<file path="src/rtl/fetch_sequencer_pkg.sv">
// Shared types and widths for the instruction fetch sequencer.
package fetch_sequencer_pkg;

    localparam int PC_W    = 16;
    localparam int INSTR_W = 18;
    localparam int TOUT_W  = 8;

    typedef enum logic [1:0] {
        ST_IDLE  = 2'b00,
        ST_FETCH = 2'b01,
        ST_EXEC  = 2'b10,
        ST_HALT  = 2'b11
    } state_t;

endpackage

</file>
<file path="src/rtl/fetch_timeout.sv">
// Fetch wait counter: counts stalled FETCH cycles, flags when the limit is reached.
module fetch_timeout
    import fetch_sequencer_pkg::*;
#(
    parameter logic [TOUT_W-1:0] LIMIT = 8'd255
) (
    input  logic clk,
    input  logic rst_n,
    input  logic clear,
    input  logic enable,
    output logic tc
);

    logic [TOUT_W-1:0] count;

    always_ff @(posedge clk or negedge rst_n) begin
        if (!rst_n) begin
            count <= '0;
        end else if (clear) begin
            count <= '0;
        end else if (enable) begin
            count <= count + 1'b1;
        end
    end

    assign tc = (count == LIMIT);

endmodule

</file>
<file path="src/rtl/fetch_sequencer.sv">
// Instruction fetch/execute sequencer with fetch timeout fault and retire counter.
//   state    | meaning
//   IDLE     | one cycle after reset release
//   FETCH    | request word at PC, wait for valid or timeout
//   EXEC     | instruction presented to control unit until not stalled
//   HALT     | fetch timed out; frozen until reset
module fetch_sequencer
    import fetch_sequencer_pkg::*;
#(
    parameter logic [PC_W-1:0]   RESET_PC = 16'h0000,
    parameter logic [TOUT_W-1:0] TIMEOUT  = 8'd255
) (
    input  logic               i_clk,
    input  logic               i_rst_n,
    output logic [PC_W-1:0]    o_imemAddr,
    output logic               o_imemReq,
    input  logic [INSTR_W-1:0] i_imemData,
    input  logic               i_imemValid,
    output logic [INSTR_W-1:0] o_instruction,
    output logic               o_instrValid,
    input  logic               i_stall,
    input  logic               i_jTaken,
    input  logic [PC_W-1:0]    i_jTarget,
    output logic [PC_W-1:0]    o_pc,
    output logic               o_fault,
    output logic [PC_W-1:0]    o_retired
);

    state_t             state_q, state_d;
    logic [PC_W-1:0]    pc_q, pc_d;
    logic [INSTR_W-1:0] instr_q, instr_d;
    logic               fault_q, fault_d;
    logic [PC_W-1:0]    retired_q, retired_d;
    logic               tout_clear, tout_enable, tout_tc;

    fetch_timeout #(.LIMIT(TIMEOUT)) u_timeout (
        .clk    (i_clk),
        .rst_n  (i_rst_n),
        .clear  (tout_clear),
        .enable (tout_enable),
        .tc     (tout_tc)
    );

    always_comb begin
        state_d     = state_q;
        pc_d        = pc_q;
        instr_d     = instr_q;
        fault_d     = fault_q;
        retired_d   = retired_q;
        tout_clear  = 1'b0;
        tout_enable = 1'b0;
        case (state_q)
            ST_IDLE: state_d = ST_FETCH;
            ST_FETCH: begin
                // A word arriving on the terminal-count cycle still wins over the fault.
                if (i_imemValid) begin
                    instr_d    = i_imemData;
                    tout_clear = 1'b1;
                    state_d    = ST_EXEC;
                end else if (tout_tc) begin
                    fault_d = 1'b1;
                    state_d = ST_HALT;
                end else begin
                    tout_enable = 1'b1;
                end
            end
            ST_EXEC: begin
                if (!i_stall) begin
                    retired_d = retired_q + 1'b1;
                    pc_d      = i_jTaken ? i_jTarget : pc_q + 1'b1;
                    state_d   = ST_FETCH;
                end
            end
            ST_HALT: state_d = ST_HALT;
            default: state_d = ST_IDLE;
        endcase
    end

    always_ff @(posedge i_clk or negedge i_rst_n) begin
        if (!i_rst_n) begin
            state_q   <= ST_IDLE;
            pc_q      <= RESET_PC;
            instr_q   <= '0;
            fault_q   <= 1'b0;
            retired_q <= '0;
        end else begin
            state_q   <= state_d;
            pc_q      <= pc_d;
            instr_q   <= instr_d;
            fault_q   <= fault_d;
            retired_q <= retired_d;
        end
    end

    assign o_imemAddr    = pc_q;
    assign o_pc          = pc_q;
    assign o_imemReq     = (state_q == ST_FETCH);
    assign o_instrValid  = (state_q == ST_EXEC);
    assign o_instruction = instr_q;
    assign o_fault       = fault_q;
    assign o_retired     = retired_q;

endmodule

</file>
<file path="config.mk">
export PLATFORM = ihp-sg13g2
export DESIGN_NAME = fetch_sequencer
export DESIGN_NICKNAME = d
export VERILOG_FILES = /design/src/rtl/fetch_sequencer_pkg.sv /design/src/rtl/fetch_timeout.sv /design/src/rtl/fetch_sequencer.sv
export SDC_FILE = /design/constraint.sdc
export NUM_CORES = 1
export LEC_CHECK = 0
export ABC_AREA = 1
export BUFFER_PORTS_ARGS = -buffer_cell sg13g2_buf_4
export CAP_MARGIN = 20
export CORE_MARGIN = 22
export CORE_UTILIZATION = 55
export DETAILED_ROUTE_END_ITERATION = 6
export PLACE_DENSITY = 0.9
export SLEW_MARGIN = 5
export SYNTH_ARGS = -nofsm -noshare
export SYNTH_HDL_FRONTEND = slang
export SYNTH_HIERARCHICAL = 1
export SYNTH_SLANG_ARGS = --single-unit
</file>
<file path="constraint.sdc">
create_clock -name i_clk -period 3.3 [get_ports i_clk]
set_input_delay 0.495 -clock i_clk [delete_from_list [all_inputs] [get_ports i_clk]]
set_output_delay 0.495 -clock i_clk [all_outputs]
set_load 0.01 [all_outputs]
</file>
Yosys cells after proc, flatten, opt, wreduce, memory -nomap -nowiden
Index checks and enable logic that the tools add are counted.
{"block": "word_totals", "register_bits": 61, "input_bits": 39, "output_inout_bits": 69, "elab_cells": 35}
{"block": "op_classes", "addsub": 3, "eq_ne": 6, "muxes": 12, "n_bitwise": 2, "reduce_logical": 6}
{"op": "$add A16 B1 Y16 const B", "count": 2}
{"op": "$mux W16", "count": 1}
{"op": "$mux W8", "count": 2}
{"op": "$add A8 B1 Y8 const B", "count": 1}
{"op": "$eq A8 B8 Y1 const B", "count": 1}
{"op": "$pmux W2 S4", "count": 1}
{"op": "$mux W2", "count": 3}
{"op": "$reduce_and A2 Y1", "count": 3}
{"op": "$mux W1", "count": 5}
{"op": "$eq A2 B2 Y1 const B", "count": 2}
{"op": "$ne A3 B1 Y1 const B", "count": 1}
{"op": "$reduce_and A3 Y1", "count": 1}
{"op": "$eq A2 B1 Y1 const B", "count": 1}
{"op": "$logic_not A2 Y1", "count": 1}
{"op": "$ne A2 B2 Y1 const B", "count": 1}
{"op": "$not A1 Y1", "count": 2}
{"op": "$reduce_bool A2 Y1", "count": 1}

Depth between registers and ports, before layout
Gate-level depths: netlist of run 1.
{"block": "depth", "ltp_word": 6, "mapped_depth": 14, "depth_no_buf": 14}

Hierarchy
The synthesis of run 1 kept the hierarchy.
{"mod": "fetch_sequencer", "instances": 1, "cells_each": 245, "area_each_um2": 4470.5, "seq_area_each_um2": 2596.4}
{"mod": "fetch_timeout", "instances": 1, "cells_each": 47, "area_each_um2": 745.7, "seq_area_each_um2": 391.9}

Least setup slack after synthesis of run 1
Ideal clock, no wire load.
{"block": "synth_path", "kind": "in2reg", "from": "input i_stall", "to": "register retired_q[15] (netlist: o_retired[15])", "setup_ns": 0.123, "arrival_ns": 1.648, "t_required_ns": 3.177, "setup_slack_ns": 1.529, "cell_stages": 13, "path_buffers": 0, "cell_sequence": "nor3_2 -> nand3b_1 -> nor3_2 -> nand2_2 -> nor2b_2 -> nand2_2 -> nor2b_2 -> nand2_2 -> nor2b_2 -> nand2_2 -> inv_1 -> nand3_1 -> xnor2_1"}
{"block": "synth_via", "elab_chain_len": 2}
{"item": "from (decl)", "line": "fetch_sequencer.sv:21", "text": "input logic i_stall,"}
{"item": "$not A1 Y1 (no source line)"}
{"item": "$reduce_and A2 Y1 (no source line)"}
{"item": "to (signal assigned)", "line": "fetch_sequencer.sv:91", "text": "retired_q <= retired_d;"}
{"item": "to (decl)", "line": "fetch_sequencer.sv:33", "text": "logic [PC_W-1:0] retired_q, retired_d;"}
No other way between the ends.
A chain may end at the register's enable or synchronous reset.

Final worst setup path of run 1
{"block": "layout_path", "from": "register pc_q[1] (netlist: o_imemAddr[1])", "to": "register pc_q[15] (netlist: o_imemAddr[15])"}
{"block": "layout_via", "elab_chain_len": 2}
{"item": "from (decl)", "line": "fetch_sequencer.sv:30", "text": "logic [PC_W-1:0] pc_q, pc_d;"}
{"item": "from (signal assigned)", "line": "fetch_sequencer.sv:88", "text": "pc_q <= pc_d;"}
{"item": "$add A16 B1 Y16", "line": "fetch_sequencer.sv:70", "text": "pc_d = i_jTaken ? i_jTarget : pc_q + 1'b1;"}
{"item": "$mux W16", "line": "fetch_sequencer.sv:70"}
No other way between the ends.

==> results.cfg, run 1 <==
[power_and_ir_drop]
irDropWorstVdd_v = 0.00259
p_leak_nw = 193
finalPower_mw = 2.85
p_per_area_nw_per_um2 = 399

[sta]
setup_slack_ns = 1.39
hold_viol = 0
maxSlewHeadroom_pct = 85.2
min_period_over_period_pct = 58.0
drv_fanout = 1
slew_violations = 0
fin_worst_skew_ns = 0.00319
hold_ws_ns = 0.291
setup_tns_ns = 0
rsz0062_at_grt = no
period_needed_ns = 1.91
worst_slew_pin_slew_ns = 0.371
fmax_mhz = 522
finalSetupViolations = 0

[setup_path]
cpMaxStageDelayCell = nand4_1
cp-end-kind = register
cp_cell_sequence = nand2_1, nor3_1, nand4_1, nor3_2, nand4_1, nor3_2, nand2_1, nand2_1, nand3_1, nand2_1, nand2_1
cp.buffers_inverters = 0
critical_path_required_ns = 3.51
critical_path.max_fanout = 5
path_class = reg -> reg
slowest_delay_ns = 0.26
start_kind = register
cp_common_cell = nand2_1
cp_top_family = simple AND/OR/NAND/NOR gates
worstPathArrival_ns = 2.13

[cts]
cts-buffers-inserted = 17
cts_tree = done
cts_resized = 0
postCtsSetupBuffers = 0
clkTransAtPathRegs_ns = 0.03
cts_num_sinks = 61
clock_latency_ns = 0.33
cts_root_buffer = buf_4
clockBufferDepth = 2
htreeDepth = 4
ctsHoldBuffers = 0

[routing]
firstDrtPassIters = 4
ant_nets = 0
avgRoutedWirePerCell_um = 26.5
drt_iter0_drc = 105
vias_per_cell = 5.60
wl_metal4_um = 130
vias = 2313
wl_metal3_um = 4490
wl_um = 10900
wl_metal2_um = 6310
drcViolationCount = 0

[global_route]
grtUsageTotal_pct = 7.75
grt.overflow.total = 0
grt_start_max_net_pins = 17
antenna_found_initial = 0
grt_pass1_wl_um = 16800
grt_pass1_vias = 2417

[logic_synthesis]
yosysSeqAreaShare_pct = 57.3
ys_ff_latch = 61
yosys_warnings = 4
syn_nets = 331
syn-instance-count = 292
avgSynthCellArea_um2 = 17.9
syn_area_um2 = 5220
yosysUniqueCellTypes = 28

[placed_design]
dpl_cell_area_um2 = 6720
routabilityCongestion = 0.540
pre_cts_slack_ns = 1.21
dp.cells = 393
post-dp-hpwl_um = 8960
port_buffers = 107

[floorplan]
dieArea_um2 = 20000
rows = 25
ios = 108
core_um2 = 9160
tapcell.inserted = 0
die_w_um = 141
die_h_um = 141
start_util_pct = 56.9

[hold_path]
hp-class = reg -> reg

[finish]
area_growth_pct = 36.7
mostFrequentLayoutCells = buf_4, dfrbpq_1, inv_1
fin_cells = 413
layout_commonest_cell = buf_4
nets = 451
diodes = 0
finalInstanceArea_um2 = 7130
drive_above_1_share_pct = 35.8
finish.utilization_pct = 77.8

[run_status]
violations = fanout limit
run_status = finished with violations

[flow_run]
drv_cap = 0
==> final cells by class <==
cell class | count | area [um2]
clock inverter | 3 | 16.3
clock buffer | 17 | 392
fill | 360 | 2030
timing repair buffer | 124 | 1680
multi-input combinational | 174 | 1870
inverter | 34 | 192
sequential | 61 | 2990
==> routing by layer <==
metal   global-route usage (%)  part of all wire (%)  vias up
Metal4                       0                   1.2        2
Metal2                    20.8                    58     1040
Metal1                       -                     -     1230
Metal5                       0                 0.046        -
Metal3                    11.4                    41       41
==> synth_stat cells (all sizes together) <==
library cell  number  area (um2)
xor2               7         102
nor2              12        94.3
nor2b             11         118
mux2              18         327
xnor2              9         131
nand3b             2        25.4
nand4              3        32.7
buf               23         169
nand2             36         290
nor4               1        10.9
and2               2        18.1
inv               34         192
dfrbpq            61        2990
nand3              7        63.5
a22oi              5        54.2
o21ai             21         191
nor3              12         145
nand2b             5        50.8
a21oi             23         214
==> final timing paths <==
path                                    start                to  slack [ns]  depth (start not counted)
max in group asynchronous             i_rst_n  o_instruction[1]        2.16                          4
worst min register to register        o_fault           o_fault        0.29                          1
worst min-delay path                  o_fault           o_fault        0.29                          1
worst max register to register  o_imemAddr[1]    o_imemAddr[15]        1.39                         11
worst max-delay path            o_imemAddr[1]    o_imemAddr[15]        1.39                         11
min in group asynchronous             i_rst_n    o_imemAddr[15]        0.38                          1
==> sequential cells by signal, indices dropped and copies added, names as in the netlist <==
signal           count
o_fault              1
o_imemAddr          16
o_instruction       18
o_retired           16
state_q              2
u_timeout/count      8
==> worst reg2reg max path, stage by stage, from the launching register on <==
cell      delay, ns
dfrbpq_1       0.21
nand2_1        0.11
nor3_1         0.22
nand4_1        0.26
nor3_2         0.23
nand4_1        0.26
nor3_2         0.21
nand2_1        0.08
nand2_1        0.05
nand3_1        0.08
nand2_1        0.05
nand2_1        0.04
==> report_power, final <==
group / total, mW / internal (mW) / switching, mW
Clock: 0.564 / 0.367 / 0.197
Sequential: 1.49 / 1.35 / 0.147
Combinational: 0.788 / 0.464 / 0.324
Total: 2.85 / 2.18 / 0.669
==> cell families after synthesis <==
group	synth area share [%]
flops	57.3
buf+inv	6.92
mux	6.26
xor+xnor	4.45
compound gates	8.80
simple gates	16.3
No activity file was read; power rests on OpenSTA's default activity.
==> inputs of run 2 (changes only) <==
- CORE_UTILIZATION: 55 -> 46
- PLACE_DENSITY: 0.9 -> 0.81
- clock period: 3.3 -> 1.65 ns (I/O delays scaled with it)
==> run 2 against run 1 <==
  * The run still ends with fanout limit unresolved
  * Non-clock buffer count is 14 higher
  * Hold slack worse by 0.19 ns
  * Sequential share of layout area is 0.67 points lower
  * Utilization is 11 points lower
  * Sequential power is 100% higher
  * Power is 100% higher
  * Critical path type unchanged
  * Highest routed layer unchanged
==> results.cfg, run 2 (synthesis gave the netlist of run 1 again) <==
[sta]
worst_slew_pin_slew_ns = 0.235
hold_viol = 0
min_period_over_period_pct = 92.5
slew_violations = 0
maxSlewHeadroom_pct = 90.6
fmax_mhz = 656
finalSetupViolations = 0
fin_worst_skew_ns = 0.00354
period_needed_ns = 1.53
drv_fanout = 1

[run_status]
violations = fanout limit
run_status = finished with violations

[setup_path]
worstPathArrival_ns = 1.73
critical_path.max_fanout = 2
path_class = reg -> reg
critical_path_required_ns = 1.86
cp-end-kind = register
start_kind = register

[cts]
cts_num_sinks = 61
ctsHoldBuffers = 0
clockBufferDepth = 2
cts_tree = done
htreeDepth = 4
cts-buffers-inserted = 17
clkTransAtPathRegs_ns = 0.03
clock_latency_ns = 0.33
cts_root_buffer = buf_4

[finish]
largest_register_ffs = 18
drive_above_1_share_pct = 36.1
mostFrequentLayoutCells = buf_4, dfrbpq_1, inv_1
diodes = 0
layout_commonest_cell = buf_4
area_growth_pct = 39.0
nets = 465
finish.utilization_pct = 67.0

[floorplan]
die_w_um = 150
die_h_um = 150
core_um2 = 10800
start_util_pct = 48.2
rows = 27
tapcell.inserted = 0
dieArea_um2 = 22600
ios = 108

[hold_path]
hp-class = in -> reg

[routing]
avgRoutedWirePerCell_um = 25.5
firstDrtPassIters = 4
drcViolationCount = 0
drt_iter0_drc = 92
vias_per_cell = 5.51
vias = 2353
ant_nets = 0
wl_um = 10900

[global_route]
grt_pass1_wl_um = 16500
grt_busiest_layer = Metal2
gr-usage-metal3_pct = 10.6
metal4_usage_pct = 0.125
grt_start_max_net_pins = 17
grt.overflow.total = 0
grtUsageTotal_pct = 6.77
use_metal2_pct = 17.2
grt_pass1_vias = 2468
antenna_found_initial = 0

[power_and_ir_drop]
finalPower_mw = 5.71
p_leak_nw = 285
p_per_area_nw_per_um2 = 788
irDropWorstVdd_v = 0.0110

[placed_design]
port_buffers = 107
routabilityCongestion = 0.527
post-dp-hpwl_um = 8890

[flow_run]
drv_cap = 0
==> run 2: routing by layer <==
layer	up-vias	routed length [um]	share of wire, %
Metal2	1049	5840	54
Metal4	4	199	1.8
Metal3	38	4840	44
Metal5	-	10	0.092
Metal1	1262	-	-
==> run 2: layout make-up <==
class	count	area [um2]
clock inverters	3	16.3
inverters	34	196
repair buffers	138	1780
fillers	522	3570
clock buffers	17	392
flip-flops and latches	61	2990
multi-input cells	174	1880
==> run 2: stage by stage <==
| step | instances | area (um2) | hold slack (ns) | TNS, ns | setup WS (ns) |
|---|---|---|---|---|---|
| after floorplan | 292 | 5220 | 0.281 | 0 | 0.127 |
| after global placement | 402 | 6790 | 0.276 | 0 | 0.0762 |
| after detailed placement | 402 | 6790 | 0.275 | 0 | 0.0142 |
| after CTS | 423 | 7200 | 0.0932 | 0 | 0.0378 |
| after global routing | 427 | 7250 | 0.0829 | -0.0226 | -0.0226 |
| final | 427 | 7250 | 0.103 | 0 | 0.125 |
==> run 2: critical path: stages (launching register included) <==
cell      delay, ns
dfrbpq_2       0.19
inv_2          0.03
nor3_2         0.13
nand3b_1       0.14
nor3_2         0.13
nand2_2        0.08
nor2b_2        0.08
nand2_2        0.07
nor2b_2        0.07
nand2_2        0.07
nor2b_2        0.07
nand2_2        0.07
inv_2          0.04
nand3_1        0.11
xnor2_1        0.12
==> run 2: power by group <==
| part | total (mW) | switching, mW | internal, mW |
|---|---|---|---|
| combinational | 1.59 | 0.651 | 0.939 |
| sequential | 2.99 | 0.292 | 2.70 |
| clock | 1.14 | 0.402 | 0.733 |
==> run 2: timing repair <==
item | CTS | global route
setup buffers | 1 | 4
resized for setup | 0 | 5
setup endpoints to repair | 1 | 8
pin swaps | 1 | 5
hold endpoints to repair | 0 | 0
==> run 2: path summary, 6_finish.rpt <==
path,start,to,slack [ns],cells past startpoint
worst max-delay path,state_q[1],o_retired[15],0.12,14
worst min-delay path,i_jTarget[1],o_imemAddr[1],0.10,3
worst max register to register,state_q[1],o_retired[15],0.12,14
worst min register to register,o_retired[15],o_retired[15],0.27,1
max in group asynchronous,i_rst_n,o_retired[12],1.03,3
min in group asynchronous,i_rst_n,state_q[1],0.30,2
==> inputs of run 3 (changes only) <==
- CORE_UTILIZATION: 46 -> 47
- CTS_BUF_LIST: unset -> sg13g2_buf_8
- PLACE_DENSITY: 0.81 -> 0.82
==> run 3 against run 2 <==
  * The flow still finishes with violations (fanout limit)
  * Utilization up 1.1 points
  * Critical endpoint unchanged
  * Power is 0.70% higher
  * Clock power about the same
==> results.cfg, run 3 (synthesis gave the netlist of run 1 again) <==
[hold_path]
hp-class = in -> reg
hold_path_depth = 3

[finish]
mostFrequentLayoutCells = buf_4, dfrbpq_1, buf_1
layout_commonest_cell = buf_4
nFillCells = 501
diodes = 0
nets = 471
largest_register_ffs = 18
drive_above_1_share_pct = 35.6
multiInputGateArea_um2 = 1870
area_growth_pct = 40.0
ff_latch_area_um2 = 2990
fin_cells = 433

[sta]
hold_viol = 0
slew_violations = 0
finalSetupViolations = 0
period_needed_ns = 1.54
min_period_over_period_pct = 93.4
drv_fanout = 1
maxSlewHeadroom_pct = 90.0
fin_worst_skew_ns = 0.00299
hold_ws_ns = 0.204
fmax_mhz = 649
worst_slew_pin_slew_ns = 0.250

[run_status]
run_status = finished with violations
violations = fanout limit

[routing]
wl_metal4_um = 175
wl_metal3_um = 4660
wl_metal2_um = 6480
wl_um = 11300
avgRoutedWirePerCell_um = 26.1
drcViolationCount = 0
ant_nets = 0
vias = 2414
vias_per_cell = 5.58
drt_iter0_drc = 150
firstDrtPassIters = 4

[cts]
clockBufferDepth = 2
cts_tree = done
cts-buffers-inserted = 17
cts_num_sinks = 61
htreeDepth = 4
clock_latency_ns = 0.22
cts_root_buffer = buf_8
clkTransAtPathRegs_ns = 0.03
ctsHoldBuffers = 0

[global_route]
grt.overflow.total = 0
grt_pass1_vias = 2421
grtUsageTotal_pct = 7.12
antenna_found_initial = 0
grt_pass1_wl_um = 17100
grt_start_max_net_pins = 17

[floorplan]
start_util_pct = 48.6
die_h_um = 149
rows = 27
ios = 108
die_w_um = 149
dieArea_um2 = 22300
tapcell.inserted = 0
core_um2 = 10700

[power_and_ir_drop]
p_per_area_nw_per_um2 = 788
p_leak_nw = 279
irDropWorstVdd_v = 0.00974

[flow_run]
drv_cap = 0

[setup_path]
rr_worst_depth = 14
critical_path_required_ns = 1.75
critical_path.max_fanout = 3
start_kind = register
cp-end-kind = register
worstPathArrival_ns = 1.64
path_class = reg -> reg

[placed_design]
post-dp-hpwl_um = 8820
routabilityCongestion = 0.551
dp.cells = 402
port_buffers = 107
## run 3: changes by cell type in the layout (fill, tap and decap cells not counted), sizes merged
cell,delta
buf,+6
## run 3: per-layer routing
layer	vias to the layer above	share of wire, %	global-route usage [%]
Metal5	-	0	0
Metal4	0	1.5	0
Metal3	46	41	10.5
Metal2	1094	57	19.0
Metal1	1274	-	-
## run 3: power by group
| group | total [mW] | switching, mW | internal (mW) |
|---|---|---|---|
| registers | 3.00 | 0.300 | 2.70 |
| logic | 1.59 | 0.654 | 0.939 |
| clock network | 1.16 | 0.410 | 0.752 |
| total | 5.75 | 1.36 | 4.39 |
## run 3: worst paths after layout
check,from,slack (ns),endpoint
worst min register to register,o_retired[15],0.28,o_retired[15]
worst max-delay path,state_q[1],0.11,o_retired[15]
min in group asynchronous,i_rst_n,0.22,u_timeout/count[2]
worst min-delay path,i_jTarget[0],0.20,o_imemAddr[0]
worst max register to register,state_q[1],0.11,o_retired[15]
max in group asynchronous,i_rst_n,0.90,o_retired[15]
## run 3: metrics by stage
stage	TNS (ns)	total power, mW	worst slack (ns)	instance area (um2)	util [%]
5_1_grt	-0.0655	6.03	-0.0476	7300	68.1
4_1_cts	0	5.80	0.0294	7220	67.3
3_3_place_gp	0	4.57	0.0754	6790	63.3
6_report	0	5.75	0.109	7300	68.1
2_1_floorplan	0	3.63	0.127	5220	-
3_5_place_dp	0	4.61	0.00331	6790	63.3
## run 3: final cells by class
class / instances / share of cell area, %
Timing Repair Buffer: 144 / 25.0
Sequential cell: 61 / 40.9
Clock inverter: 3 / 0.224
Inverter: 34 / 2.68
Multi-Input combinational cell: 174 / 25.7
Clock buffer: 17 / 5.49
## run 3: repair_timing
item | CTS | global route
gates cloned | 0 | 0
gates resized for setup | 0 | 4
pin swaps | 1 | 5
setup buffers | 1 | 10
setup endpoints to repair | 1 | 7
## run 3: critical path, stage by stage (launching register included)
cell and delay [ns]:
dfrbpq_2 0.19, inv_2 0.03, nor3_2 0.12, nand3b_1 0.17
nor3_2 0.14, nand2_2 0.08, nor2b_2 0.08, nand2_2 0.07
nor2b_2 0.08, nand2_2 0.06, nor2b_2 0.07, nand2_2 0.06
inv_2 0.03, nand3_1 0.10, xnor2_1 0.12
